This run uses the IHP SG13G2 PDK with a modified .lib file. The gates' delay, capacitance and power values were changed, so the results differ from those of the original IHP SG13G2. The other PDK files (.lef, .gds, wire RC) are unchanged.

===== src/rtl/imem_access_arbiter.sv =====
// Arbitrates one single-port instruction memory between CPU fetch and a loader/debug port.
// Optional macro IMEM_RANGE_CHECK_EN flags addresses beyond the array instead of aliasing.
module imem_access_arbiter #(
    parameter int unsigned DEPTH_LOG2   = 6,
    parameter int unsigned STARVE_LIMIT = 4
) (
    input  logic                  clk,
    input  logic                  rst_n,
    input  logic                  f_req_valid,
    output logic                  f_req_ready,
    input  logic [31:0]           f_addr,
    output logic                  f_rsp_valid,
    output logic [31:0]           f_rsp_data,
    output logic                  f_rsp_err,
    input  logic                  ld_req_valid,
    output logic                  ld_req_ready,
    input  logic                  ld_we,
    input  logic [31:0]           ld_addr,
    input  logic [31:0]           ld_wdata,
    input  logic                  ld_lock,
    output logic                  ld_rsp_valid,
    output logic [31:0]           ld_rsp_data,
    output logic                  ld_rsp_err,
    output logic                  lock_active,
    output logic                  mem_en,
    output logic                  mem_we,
    output logic [DEPTH_LOG2-1:0] mem_addr,
    output logic [31:0]           mem_wdata,
    input  logic [31:0]           mem_rdata
);

    typedef enum logic {StArb, StLocked} state_e;

    localparam logic [3:0] StarveMax = 4'(STARVE_LIMIT);

    state_e      state_q;
    logic [3:0]  starve_cnt_q;
    logic        f_pend_q;
    logic        ld_pend_q;
    logic        err_q;
    logic        rd_q;

    logic        f_hs;
    logic        ld_hs;
    logic        any_hs;
    logic [31:0] sel_addr;
    logic        addr_bad;
    logic        unused_upper;

    always_comb begin
        f_req_ready  = 1'b0;
        ld_req_ready = 1'b0;
        if (state_q == StLocked) begin
            ld_req_ready = ld_req_valid;
        end else if (ld_req_valid && (!f_req_valid || starve_cnt_q == StarveMax)) begin
            ld_req_ready = 1'b1;
        end else begin
            f_req_ready = f_req_valid;
        end
    end

    assign f_hs     = f_req_valid & f_req_ready;
    assign ld_hs    = ld_req_valid & ld_req_ready;
    assign any_hs   = f_hs | ld_hs;
    assign sel_addr = ld_hs ? ld_addr : f_addr;

`ifdef IMEM_RANGE_CHECK_EN
    assign addr_bad = (|sel_addr[1:0]) | (|sel_addr[31:DEPTH_LOG2+2]);
`else
    assign addr_bad = |sel_addr[1:0];
`endif
    // Upper bits only matter when the range check is compiled in.
    assign unused_upper = ^sel_addr[31:DEPTH_LOG2+2];

    // A bad address still completes the handshake but never touches the array.
    assign mem_en    = any_hs & ~addr_bad;
    assign mem_we    = mem_en & ld_hs & ld_we;
    assign mem_addr  = sel_addr[DEPTH_LOG2+1:2];
    assign mem_wdata = ld_wdata;

    always_ff @(posedge clk or negedge rst_n) begin
        if (!rst_n) begin
            state_q      <= StArb;
            starve_cnt_q <= 4'd0;
            f_pend_q     <= 1'b0;
            ld_pend_q    <= 1'b0;
            err_q        <= 1'b0;
            rd_q         <= 1'b0;
        end else begin
            f_pend_q  <= f_hs;
            ld_pend_q <= ld_hs;
            err_q     <= any_hs & addr_bad;
            rd_q      <= mem_en & ~mem_we;

            if (!ld_req_valid || ld_req_ready) begin
                starve_cnt_q <= 4'd0;
            end else if (starve_cnt_q != StarveMax) begin
                starve_cnt_q <= starve_cnt_q + 4'd1;
            end

            case (state_q)
                StArb:    if (ld_lock)  state_q <= StLocked;
                StLocked: if (!ld_lock) state_q <= StArb;
                default:  state_q <= StArb;
            endcase
        end
    end

    assign lock_active  = (state_q == StLocked);
    assign f_rsp_valid  = f_pend_q;
    assign f_rsp_err    = f_pend_q & err_q;
    assign f_rsp_data   = (f_pend_q & rd_q) ? mem_rdata : 32'd0;
    assign ld_rsp_valid = ld_pend_q;
    assign ld_rsp_err   = ld_pend_q & err_q;
    assign ld_rsp_data  = (ld_pend_q & rd_q) ? mem_rdata : 32'd0;

endmodule


===== config.mk =====
export PLATFORM = ihp-sg13g2
export DESIGN_NAME = imem_access_arbiter
export DESIGN_NICKNAME = d
export VERILOG_FILES = /design/src/rtl/imem_access_arbiter.sv
export SDC_FILE = /design/constraint.sdc
export NUM_CORES = 1
export LEC_CHECK = 0
export BUFFER_PORTS_ARGS = -buffer_cell sg13g2_buf_2
export CORE_MARGIN = 17
export CORE_UTILIZATION = 27
export DETAILED_ROUTE_END_ITERATION = 7
export LIB_FILES = /design/modified/sg13g2_stdcell_typ_1p20V_25C.lib
export PLACE_DENSITY_LB_ADDON = 0.1
export SYNTH_ARGS = -nofsm -noshare
export SYNTH_HDL_FRONTEND = slang
export SYNTH_SLANG_ARGS = --single-unit
export TNS_END_PERCENT = 50

===== constraint.sdc =====
create_clock -name clk -period 1.9 [get_ports clk]
set_input_delay 0.19 -clock clk [delete_from_list [all_inputs] [get_ports clk]]
set_output_delay 0.19 -clock clk [all_outputs]
set_load 0.01 [all_outputs]

===== ihp-sg13g2_excerpts/config.mk =====
# Excerpt of ihp-sg13g2/config.mk
# A value set with ?= is a default, which the design's own settings replace.
export DONT_USE_CELLS += \
sg13g2_lgcp_1 \
sg13g2_sighold \
sg13g2_slgcp_1 \
sg13g2_dfrbp_2
export IO_PLACER_V ?= Metal2
export IO_PLACER_H ?= Metal3
export CORE_MARGIN ?= 17.5
export PLACE_DENSITY ?= 0.65
export MIN_ROUTING_LAYER    ?= Metal2
export MAX_ROUTING_LAYER    ?= Metal5

===== ihp-sg13g2_excerpts/tech.lef =====
# Excerpt of ihp-sg13g2/lef/sg13g2_tech.lef
LAYER Metal1
  TYPE ROUTING ;
  DIRECTION HORIZONTAL ;
  PITCH 0.42 ;
  WIDTH 0.16 ;
END Metal1
LAYER Metal2
  TYPE ROUTING ;
  DIRECTION VERTICAL ;
  PITCH 0.48 ;
  WIDTH 0.20 ;
END Metal2
LAYER Metal3
  TYPE ROUTING ;
  DIRECTION HORIZONTAL ;
  PITCH 0.42 ;
  WIDTH 0.20 ;
END Metal3
LAYER Metal4
  TYPE ROUTING ;
  DIRECTION VERTICAL ;
  PITCH 0.48 ;
  WIDTH 0.20 ;
END Metal4
LAYER Metal5
  TYPE ROUTING ;
  DIRECTION HORIZONTAL ;
  PITCH 0.42 ;
  WIDTH 0.20 ;
END Metal5
# Excerpt of ihp-sg13g2/lef/sg13g2_stdcell.lef
SITE CoreSite
  CLASS CORE ;
  SIZE 0.48 BY 3.78 ;
END CoreSite

===== ihp-sg13g2_excerpts/setRC.tcl =====
# Excerpt of ihp-sg13g2/setRC.tcl
# Resistance in kohm and capacitance in pF, per um of wire. Final timing uses extracted values instead.
set_layer_rc -layer Metal2 -resistance 2.53519E-03 -capacitance 1.69121E-04
set_layer_rc -layer Metal3 -resistance 1.54329E-03 -capacitance 1.82832E-04
set_layer_rc -layer Metal4 -resistance 6.31424E-04 -capacitance 1.66454E-04
set_layer_rc -layer Metal5 -resistance 6.84051E-04 -capacitance 8.57431E-05
set_wire_rc -signal -resistance 2.07259E-03 -capacitance 1.73072E-04
set_wire_rc -clock -resistance 2.48603E-03 -capacitance 1.44812E-04

===== ihp-sg13g2_excerpts/modified/cells.lib =====
/* modified .lib: these are not the original PDK's values */
/* Excerpt of the modified library that the flow read. Cells: for some kinds of gate, the type with
   the most total area after synthesis. Some cells of the worst setup path after layout are
   included. Some of that path's arcs have their delay table, with only the index points near the
   path's slews and loads. Of an arc's conditions, only those that set its delay on the path are
   kept. Further tables are examples, with their first few index points only. Everything else is
   left out. */
/* /design/modified/sg13g2_stdcell_typ_1p20V_25C.lib (modified) */
library (sg13g2_stdcell_typ_1p20V_25C) {
  delay_model : table_lookup;
  capacitive_load_unit (1,pf);
  leakage_power_unit : "1pW";
  time_unit : "1ns";
  voltage_unit : "1V";
  nom_voltage : 1.2;
  power_lut_template (POWER_7x7ds1) {
    variable_1 : input_transition_time;
    variable_2 : total_output_net_capacitance;
  }
  lu_table_template (TIMING_DELAY_7x7ds1) {
    variable_1 : input_net_transition;
    variable_2 : total_output_net_capacitance;
  }
  power_lut_template (passive_POWER_7x1ds1) {
    variable_1 : input_transition_time;
  }
  cell (sg13g2_a21o_2) {
    area : 14.5152;
    cell_leakage_power : 311.762;
    pin (X) {
      direction : "output";
      function : "((A1*A2)+B1)";
      max_capacitance : 0.6;
      timing () {
        related_pin : "A1";
        timing_sense : positive_unate;
        timing_type : combinational;
        when : "!B1";
        cell_rise (TIMING_DELAY_7x7ds1) {
          index_1 ("0.0966, 0.174");
          index_2 ("0.001, 0.0468");
          values ( \
            "0.245542, 0.399899", \
            "0.299534, 0.456731" \
          );
        }
      }
    }
    pin (A1) {
      direction : "input";
      capacitance : 0.00257987;
      rise_capacitance : 0.00254953;
      fall_capacitance : 0.00261022;
    }
    pin (A2) {
      direction : "input";
      capacitance : 0.00257422;
      rise_capacitance : 0.00259831;
      fall_capacitance : 0.00255013;
    }
    pin (B1) {
      direction : "input";
      capacitance : 0.00244619;
      rise_capacitance : 0.00248779;
      fall_capacitance : 0.00240459;
    }
  }
  cell (sg13g2_and2_1) {
    area : 9.072;
    cell_leakage_power : 315.127;
    pin (X) {
      direction : "output";
      function : "(A*B)";
      max_capacitance : 0.3;
      timing () {
        related_pin : "A";
        timing_sense : positive_unate;
        timing_type : combinational;
        cell_rise (TIMING_DELAY_7x7ds1) {
          index_1 ("0.0186, 0.0966");
          index_2 ("0.001, 0.0234");
          values ( \
            "0.0729272, 0.14859", \
            "0.108336, 0.18507" \
          );
        }
      }
      internal_power () {
        related_pin : "B";
        rise_power (POWER_7x7ds1) {
          index_1 ("0.0186, 0.0966");
          index_2 ("0.001, 0.0234, 0.039");
          values ( \
            "0.00850252, 0.00894044, 0.008943", \
            "0.00823427, 0.00862629, 0.0087311" \
          );
        }
      }
    }
    pin (A) {
      direction : "input";
      capacitance : 0.00266969;
      rise_capacitance : 0.00267159;
      fall_capacitance : 0.00266778;
    }
    pin (B) {
      direction : "input";
      capacitance : 0.00266293;
      rise_capacitance : 0.00271897;
      fall_capacitance : 0.00260688;
    }
  }
  cell (sg13g2_buf_1) {
    area : 7.2576;
    cell_leakage_power : 156.65;
    pin (X) {
      direction : "output";
      function : "A";
      max_capacitance : 0.3;
      internal_power () {
        related_pin : "A";
        rise_power (POWER_7x7ds1) {
          index_1 ("0.0186, 0.0966");
          index_2 ("0.001, 0.0234");
          values ( \
            "0.00731446, 0.00783926", \
            "0.0069671, 0.00739726" \
          );
        }
      }
    }
    pin (A) {
      direction : "input";
      capacitance : 0.00199178;
      rise_capacitance : 0.0020176;
      fall_capacitance : 0.00196596;
    }
  }
  cell (sg13g2_buf_2) {
    area : 9.072;
    pin (X) {
      direction : "output";
      function : "A";
      max_capacitance : 0.6;
      timing () {
        related_pin : "A";
        timing_sense : positive_unate;
        timing_type : combinational;
        cell_rise (TIMING_DELAY_7x7ds1) {
          index_1 ("0.0186, 0.0966, 0.174");
          index_2 ("0.001, 0.0468, 0.078");
          values ( \
            "0.103726, 0.233474, 0.314439", \
            "0.172991, 0.304738, 0.385614", \
            "0.217806, 0.352294, 0.433294" \
          );
        }
      }
    }
    pin (A) {
      direction : "input";
      capacitance : 0.00230495;
      rise_capacitance : 0.00234344;
      fall_capacitance : 0.00226646;
    }
  }
  cell (sg13g2_dfrbpq_1) {
    area : 48.9888;
    cell_leakage_power : 857.667;
    pin (Q) {
      direction : "output";
      function : "IQ";
      max_capacitance : 0.3;
      timing () {
        related_pin : "CLK";
        timing_sense : non_unate;
        timing_type : rising_edge;
        cell_rise (TIMING_DELAY_7x7ds1) {
          index_1 ("0.0186, 0.0966");
          index_2 ("0.001, 0.0234");
          values ( \
            "0.31575, 0.447543", \
            "0.391644, 0.524598" \
          );
        }
      }
    }
    pin (CLK) {
      direction : "input";
      capacitance : 0.00290816;
      rise_capacitance : 0.00311782;
      fall_capacitance : 0.00266357;
      internal_power () {
        rise_power (passive_POWER_7x1ds1) {
          index_1 ("0.0186, 0.0966");
          values ( \
            "0.0121515, 0.0117266" \
          );
        }
      }
    }
    pin (D) {
      direction : "input";
      capacitance : 0.0014906;
      rise_capacitance : 0.00148001;
      fall_capacitance : 0.00150121;
    }
    pin (RESET_B) {
      direction : "input";
      capacitance : 0.00534099;
      rise_capacitance : 0.00535142;
      fall_capacitance : 0.0053323;
    }
    ff (IQ,IQN) {
      clear : "RESET_B'";
      clocked_on : "CLK";
      next_state : "D";
    }
  }
  cell (sg13g2_inv_1) {
    area : 5.4432;
    cell_leakage_power : 154.358;
    pin (Y) {
      direction : "output";
      function : "!(A)";
      max_capacitance : 0.3;
      timing () {
        related_pin : "A";
        timing_sense : negative_unate;
        timing_type : combinational;
        cell_rise (TIMING_DELAY_7x7ds1) {
          index_1 ("0.0186, 0.0966");
          index_2 ("0.001, 0.0234, 0.039");
          values ( \
            "0.0415407, 0.171492, 0.258837", \
            "0.0804635, 0.257306, 0.348131" \
          );
        }
      }
    }
    pin (A) {
      direction : "input";
      capacitance : 0.00324022;
      rise_capacitance : 0.0032987;
      fall_capacitance : 0.00318175;
    }
  }
  cell (sg13g2_mux2_1) {
    area : 18.144;
    cell_leakage_power : 502.532;
    pin (X) {
      direction : "output";
      function : "(!S*A0)+(S*A1)";
      max_capacitance : 0.3;
      timing () {
        related_pin : "S";
        timing_sense : negative_unate;
        timing_type : combinational;
        when : "(A0 * !A1)";
        cell_rise (TIMING_DELAY_7x7ds1) {
          index_1 ("0.174, 0.3294");
          index_2 ("0.001, 0.0234");
          values ( \
            "0.30184, 0.42523", \
            "0.354163, 0.477667" \
          );
        }
      }
    }
    pin (A0) {
      direction : "input";
      capacitance : 0.00228005;
      rise_capacitance : 0.00231487;
      fall_capacitance : 0.00224523;
    }
    pin (A1) {
      direction : "input";
      capacitance : 0.00236538;
      rise_capacitance : 0.00240006;
      fall_capacitance : 0.0023307;
    }
    pin (S) {
      direction : "input";
      capacitance : 0.00414125;
      rise_capacitance : 0.0041792;
      fall_capacitance : 0.0041033;
    }
  }
  cell (sg13g2_nand2_2) {
    area : 10.8864;
    pin (Y) {
      direction : "output";
      function : "!(A*B)";
      max_capacitance : 0.6;
      timing () {
        related_pin : "B";
        timing_sense : negative_unate;
        timing_type : combinational;
        cell_fall (TIMING_DELAY_7x7ds1) {
          index_1 ("0.0186, 0.0966");
          index_2 ("0.001, 0.0468, 0.078");
          values ( \
            "0.0503097, 0.199777, 0.299515", \
            "0.0860332, 0.255229, 0.356042" \
          );
        }
      }
    }
    pin (A) {
      direction : "input";
      capacitance : 0.0058712;
      rise_capacitance : 0.00596843;
      fall_capacitance : 0.00577398;
    }
    pin (B) {
      direction : "input";
      capacitance : 0.00599879;
      rise_capacitance : 0.00624993;
      fall_capacitance : 0.00574765;
    }
  }
  cell (sg13g2_nand3_1) {
    area : 9.072;
    cell_leakage_power : 124.674;
    pin (Y) {
      direction : "output";
      function : "!(A*B*C)";
      max_capacitance : 0.3;
    }
    pin (A) {
      direction : "input";
      capacitance : 0.00302376;
      rise_capacitance : 0.00306153;
      fall_capacitance : 0.00298599;
    }
    pin (B) {
      direction : "input";
      capacitance : 0.00315996;
      rise_capacitance : 0.00327066;
      fall_capacitance : 0.00304927;
    }
    pin (C) {
      direction : "input";
      capacitance : 0.00312813;
      rise_capacitance : 0.00325526;
      fall_capacitance : 0.00300099;
    }
  }
  cell (sg13g2_nor2_1) {
    area : 7.2576;
    cell_leakage_power : 131.848;
    pin (Y) {
      direction : "output";
      function : "!(A+B)";
      max_capacitance : 0.3;
    }
    pin (A) {
      direction : "input";
      capacitance : 0.00234132;
      rise_capacitance : 0.00231938;
      fall_capacitance : 0.00236327;
    }
    pin (B) {
      direction : "input";
      capacitance : 0.00224768;
      rise_capacitance : 0.00230443;
      fall_capacitance : 0.00219091;
    }
  }
  cell (sg13g2_nor2b_2) {
    area : 12.7008;
    pin (Y) {
      direction : "output";
      function : "!(A+!B_N)";
      max_capacitance : 0.6;
      timing () {
        related_pin : "B_N";
        timing_sense : positive_unate;
        timing_type : combinational;
        cell_rise (TIMING_DELAY_7x7ds1) {
          index_1 ("0.0186, 0.0966");
          index_2 ("0.001, 0.0468");
          values ( \
            "0.15083, 0.410845", \
            "0.223841, 0.484084" \
          );
        }
      }
    }
    pin (A) {
      direction : "input";
      capacitance : 0.00436717;
      rise_capacitance : 0.00448754;
      fall_capacitance : 0.0042468;
    }
    pin (B_N) {
      direction : "input";
      capacitance : 0.00206396;
      rise_capacitance : 0.00209827;
      fall_capacitance : 0.00202966;
    }
  }
  cell (sg13g2_o21ai_1) {
    area : 9.072;
    cell_leakage_power : 335.596;
    pin (Y) {
      direction : "output";
      function : "!((A1+A2)*B1)";
      max_capacitance : 0.3;
      timing () {
        related_pin : "A1";
        timing_sense : negative_unate;
        timing_type : combinational;
        cell_rise (TIMING_DELAY_7x7ds1) {
          index_1 ("0.0186, 0.0966, 0.174");
          index_2 ("0.001, 0.0234, 0.039");
          values ( \
            "0.0735256, 0.24599, 0.364082", \
            "0.104883, 0.281635, 0.400039", \
            "0.125272, 0.312142, 0.430979" \
          );
        }
      }
    }
    pin (A1) {
      direction : "input";
      capacitance : 0.0034727;
      rise_capacitance : 0.00356811;
      fall_capacitance : 0.00337729;
    }
    pin (A2) {
      direction : "input";
      capacitance : 0.00344082;
      rise_capacitance : 0.00363337;
      fall_capacitance : 0.00324827;
    }
    pin (B1) {
      direction : "input";
      capacitance : 0.00330592;
      rise_capacitance : 0.00339861;
      fall_capacitance : 0.00321323;
    }
  }
  cell (sg13g2_xor2_1) {
    area : 14.5152;
    cell_leakage_power : 240.262;
    pin (X) {
      direction : "output";
      function : "(A^B)";
      max_capacitance : 0.3;
      timing () {
        related_pin : "A";
        timing_sense : non_unate;
        timing_type : combinational;
        cell_rise (TIMING_DELAY_7x7ds1) {
          index_1 ("0.0186, 0.0966, 0.174");
          index_2 ("0.001, 0.0234, 0.039");
          values ( \
            "0.0980728, 0.318414, 0.469325", \
            "0.145857, 0.373691, 0.525093", \
            "0.175099, 0.420222, 0.572892" \
          );
        }
      }
    }
    pin (A) {
      direction : "input";
      capacitance : 0.00528565;
      rise_capacitance : 0.00534856;
      fall_capacitance : 0.00522273;
    }
    pin (B) {
      direction : "input";
      capacitance : 0.00472476;
      rise_capacitance : 0.00479943;
      fall_capacitance : 0.00465009;
    }
  }
}

Results with the modified .lib:
After elaboration in Yosys (flattened, before gate mapping)
Index checks and enable logic that the tools add are counted.
Widths: inputs -> output; s select.
{"block": "classes", "n_mux": 10, "bitwise": 14, "n_eq_ne": 2, "addsub": 1, "n_reduce_logical": 7}
{"op": "$mux 32", "count": 2}
{"op": "$and 1x1->1", "count": 11}
{"op": "$mux 4", "count": 2}
{"op": "$mux 8", "count": 1}
{"op": "$mux 1", "count": 5}
{"op": "$add 4x1->4 const B", "count": 1}
{"op": "$eq 4x3->1 const B", "count": 1}
{"op": "$ne 4x3->1 const B", "count": 1}
{"op": "$logic_not 1->1", "count": 2}
{"op": "$logic_or 1x1->1", "count": 2}
{"op": "$not 1->1", "count": 2}
{"op": "$reduce_bool 2->1", "count": 1}
{"op": "$reduce_or 2->1", "count": 1}
{"op": "$logic_and 1x1->1", "count": 1}
{"op": "$or 1x1->1", "count": 1}
{"block": "totals", "regBits": 9, "wordCells": 40, "inputBits": 134, "out_inout_bits": 111}

Logic depth before layout (Yosys ltp)
{"block": "depth", "depth_word": 14, "depth_mapped": 5, "mapped_depth_nobuf": 4}

Worst setup path after synthesis
No wires, ideal clock.
{"block": "synth_timing", "path_kind": "register -> output", "start": "register starve_cnt_q[2]", "end": "output mem_addr[0]", "t_arrival_ns": 1.479, "path_stages_with_launch": 5, "slack_ns": 0.231, "required_time_ns": 1.710, "n_path_buf": 0, "path_cell_list": "dfrbpq_1 > nor2b_2 > a21o_2 > nand2_2 > mux2_1"}
{"block": "synth_between", "elab_chain_cells": 7}
{"item": "start: declaration", "line": "37", "rtl": "logic [3:0] starve_cnt_q;"}
{"item": "start signal: assignment", "line": "98", "rtl": "starve_cnt_q <= starve_cnt_q + 4'd1;"}
{"item": "$eq 4x3->1", "line": "55", "rtl": "end else if (ld_req_valid && (!f_req_valid || starve_cnt_q == StarveMax)) begin"}
{"item": "$logic_or 1x1->1", "line": "55"}
{"item": "$logic_and 1x1->1", "line": "55"}
{"item": "$mux 1", "line": "55"}
{"item": "$mux 1", "line": "53", "rtl": "if (state_q == StLocked) begin"}
{"item": "$and 1x1->1", "line": "63", "rtl": "assign ld_hs = ld_req_valid & ld_req_ready;"}
{"item": "$mux 8", "line": "65", "rtl": "assign sel_addr = ld_hs ? ld_addr : f_addr;"}
{"item": "end: declaration", "line": "27", "rtl": "output logic [DEPTH_LOG2-1:0] mem_addr,"}
No other way between the ends.

Worst setup path in the final report
{"block": "layout_timing", "start": "register starve_cnt_q[2]", "end": "output mem_addr[4]"}
Same word-level chain as after synthesis.

Cells and area after synthesis, for the excerpt's cell types
{"cell": "and2_1", "count": 70, "total_area_um2": 635.0}
{"cell": "dfrbpq_1", "count": 9, "total_area_um2": 440.9}
{"cell": "buf_1", "count": 40, "total_area_um2": 290.3}
{"cell": "mux2_1", "count": 6, "total_area_um2": 108.9}
{"cell": "nand3_1", "count": 6, "total_area_um2": 54.4}
{"cell": "nor2_1", "count": 6, "total_area_um2": 43.5}
{"cell": "xor2_1", "count": 2, "total_area_um2": 29.0}
{"cell": "inv_1", "count": 3, "total_area_um2": 16.3}
{"cell": "a21o_2", "count": 1, "total_area_um2": 14.5}
{"cell": "nor2b_2", "count": 1, "total_area_um2": 12.7}
{"cell": "nand2_2", "count": 1, "total_area_um2": 10.9}
{"cell": "o21ai_1", "count": 1, "total_area_um2": 9.1}
{"cell": "other types (11)", "count": 12, "total_area_um2": 130.6}
{"cell": "all cells", "count": 158, "total_area_um2": 1796.3}

Cell delays on the worst setup path of the routed design
Loads are pin plus wire capacitance. Wire resistance can move a delay away from a plain table lookup.
{"block": "layout_launch", "path_kind": "register -> output", "launch_clock_arrival_ns": 0.3216}
{"cell": "dfrbpq_1", "pins": "CLK -> Q", "edge_in_out": "rise -> rise", "wire_delay_in_ns": 0.0000, "input_transition_ns": 0.0717, "fanout": 2, "load_cap_pF": 0.0052, "cell_delay_ns": 0.3921, "out_arrival_ns": 0.7137}
{"cell": "nor2b_2", "pins": "B_N -> Y", "edge_in_out": "rise -> rise", "wire_delay_in_ns": 0.0000, "input_transition_ns": 0.0647, "fanout": 2, "load_cap_pF": 0.0082, "cell_delay_ns": 0.2346, "out_arrival_ns": 0.9483}
{"cell": "a21o_2", "pins": "A1 -> X", "edge_in_out": "rise -> rise", "wire_delay_in_ns": 0.0001, "input_transition_ns": 0.1210, "fanout": 2, "load_cap_pF": 0.0123, "cell_delay_ns": 0.3008, "out_arrival_ns": 1.2492}
{"cell": "nand2_2", "pins": "B -> Y", "edge_in_out": "rise -> fall", "wire_delay_in_ns": 0.0002, "input_transition_ns": 0.0869, "fanout": 7, "load_cap_pF": 0.0337, "cell_delay_ns": 0.2004, "out_arrival_ns": 1.4498}
{"cell": "mux2_1", "pins": "S -> X", "edge_in_out": "fall -> rise", "wire_delay_in_ns": 0.0002, "input_transition_ns": 0.1932, "fanout": 1, "load_cap_pF": 0.0054, "cell_delay_ns": 0.3324, "out_arrival_ns": 1.7825}
{"cell": "buf_2", "pins": "A -> X", "edge_in_out": "rise -> rise", "wire_delay_in_ns": 0.0001, "input_transition_ns": 0.0711, "fanout": 1, "load_cap_pF": 0.0127, "cell_delay_ns": 0.1838, "out_arrival_ns": 1.9664}
{"block": "layout_capture", "t_arrival_ns": 1.9665, "required_time_ns": 1.7100, "slack_ns": -0.2565}

Results with the modified .lib:
==> results.ini <==
[status]
outcome=finished with violations
violations=negative setup slack

[sta]
hold_violations=0
rsz0062_at_grt=yes
tightest_slew_ps=261
maxSlewViolCount=0
whs_ps=22.3
slew_headroom=0.896
post-route-period-util=1.14
setup_violations=9
finalSetupTns_ps=-1970
min_period_ps=2160
drv_fanout=0
fmax_mhz=464
setup_ws_ps=-257
fin_worst_skew_ps=0.390

[power]
power_leakage_nw=331
p_int_uw=441
power_density_mw_per_mm2=187
switchingPower_uw=96.5
power_frac_comb=0.248
peakVddDrop_mv=1.36
power_frac_seq=0.536
clockPowerShare=0.217
p_sw_frac=0.179

[critical_path]
crit-reg2reg-launch=starve_cnt_q[2]
cp.required_ps=1710
r2r-end=rd_q
critPathMaxFanout=7
startpoint=starve_cnt_q[2]
cp.arrival_ps=1970
r2r_cells=5
crit_path_start_kind=flip-flop
critPathCaptureType=output pin
r2r_slack_ps=180
path_class=flip-flop to output pin

[logic_synthesis]
synth_cell_types=23
syn_avg_cell_area_um2=11.4
netlist_top_cells_count=and2_1 (70), buf_1 (40), dfrbpq_1 (9)
yosysTopAreaCell=and2_1
synth_xor_area_frac=0.0242
syn_area_mm2=0.00180
yosys_most_used_dff=dfrbpq_1
synthCells=158
ys_seq_elements=9
yosys-mux-area-fraction=0.0606
yosys_warnings=1
syn-num-nets=292
netlist_top_cells_area=and2_1 (35%), dfrbpq_1 (25%), buf_1 (16%)
yosys.area.top_type_share=0.354
synth_comb_area_leader=simple AND/OR/NAND/NOR gates
synth_compound_area_frac=0.0182
yosysSeqAreaShare=0.245
synth_simple_gate_area_frac=0.473
synth_most_common_cell=and2_1

[floorplanning]
rows=21
core_mm2=0.00644
die_h_um=116
start_util=0.279
ios=245
die-area_mm2=0.0134
nWellTaps=0
die_width_um=116

[place]
dp_hpwl_mm=5.89
io_buffers=132
gp_congestion=0.620

[clocking]
cts_max_level=1
cts.clk_slew.worst_paths_ps=70
cts_made_buffers=3
cts_sinks=9
cts_root_buf=buf_4
cts_buffer_depth=2
clock_latency_ps=320
cts_tree=built

[job]
cap_violations=0

[routing]
avgRoutedWirePerCell_um=24.6
vias=1301
drc=0
avgViaCountPerCell=4.82
ant_nets=0
dr.pass1.iters=4
drt_iter0_drc=50
drt-total-wl_mm=6.63

[global_route]
antenna_found_initial=0
grt_usage=0.0653
grt_pass1_wl_mm=9.86
grt.overflow.total=0
grt_pass1_vias=1376
grt_start_max_net_pins=9

[min_path]
worstHoldStart=ld_lock
whs_endpoint=lock_active
hold_depth=1
min-delay-path-class=input pin to flip-flop

[finish]
area_growth_pct=60.4
nFillCells=420
ff_latch_area_um2=441
diodes=0
final_layout_size_suffix_gt1_frac=0.548
final_net_count=405
multi_input_area_mm2=0.00104

stage by stage:
stage	cell area [um2]	power [mW]	std cells	setup slack, ps	utilization
6_report	2880	0.538	270	-257	0.447
3_3_place_gp	2800	0.425	264	45.3	0.435
4_1_cts	2860	0.539	269	-289	0.444
2_1_floorplan	1800	0.362	158	231	-
5_1_grt	2880	0.560	270	-420	0.447
3_5_place_dp	2800	0.425	264	70.8	0.435
flip-flops by register name, indices dropped and copies added (netlist names):
| register | flops |
|---|---|
| err_q | 1 |
| f_rsp_valid | 1 |
| ld_rsp_valid | 1 |
| lock_active | 1 |
| rd_q | 1 |
| starve_cnt_q | 4 |
logic make-up after synthesis:
kind of cell    Yosys count
simple gates             93
buf+inv                  44
flops                     9
xor+xnor                  3
mux                       6
compound gates            3
power groups by stage:
stage	registers (mW)	logic, mW	clock network (mW)
detailed placement	0.294	0.132	0
global route	0.288	0.145	0.127
finish	0.288	0.133	0.116
CTS	0.288	0.132	0.119
floorplan	0.295	0.0672	0
global placement	0.294	0.132	0
worst max path at each step:
| stage | cells after the start | slack [ps] | end |
|---|---|---|---|
| floorplan | 4 | 230 | mem_addr[0] |
| global placement | 5 | 50 | mem_addr[4] |
| detailed placement | 5 | 70 | mem_addr[4] |
| CTS | 5 | -290 | mem_addr[4] |
| global route | 5 | -420 | mem_addr[4] |
| finish | 5 | -260 | mem_addr[4] |
what timing repair did:
action	4_1_cts	5_1_grt
endpoints found under the setup margin	9	50
hold endpoints to repair	0	0
hold buffers	0	0
gates resized for setup	0	9
setup buffers	1	1
layout make-up:
type                       instances  share of cell area
clock buffer                       3              0.0151
sequential                         9               0.153
inverter                           3             0.00630
multi-input combinational        105               0.360
clock inverter                     1             0.00189
timing repair buffer             149               0.463
routing by layer:
layer	GRT usage	vias to the layer above	wire (um)
Metal2	0.145	605	3260
Metal1	-	686	-
Metal5	0	-	0
Metal4	0.000706	0	18
Metal3	0.118	10	3350
critical path, stage by stage (launching register included):
cell	delay (ps)
dfrbpq_1	390
nor2b_2	230
a21o_2	300
nand2_2	200
mux2_1	330
buf_2	180
layout by cell type (no fill, tap or decap):
master,count
nor2_1,5
nand3_1,6
xor2_1,2
nand2_1,2
inv_2,1
buf_4,3
buf_2,140
nor2_2,1
nand3b_1,1
nand4_1,1
inv_1,3
a21oi_1,1
nor2b_2,1
dfrbpq_1,9
and3_1,1
a21o_2,1
nor2b_1,1
mux2_1,6
buf_1,9
and4_1,1
and2_1,70
nor3_1,1
nand2b_1,1
o21ai_1,1
nand2_2,1
xnor2_1,1
No activity file was read; power rests on OpenSTA's default activity.
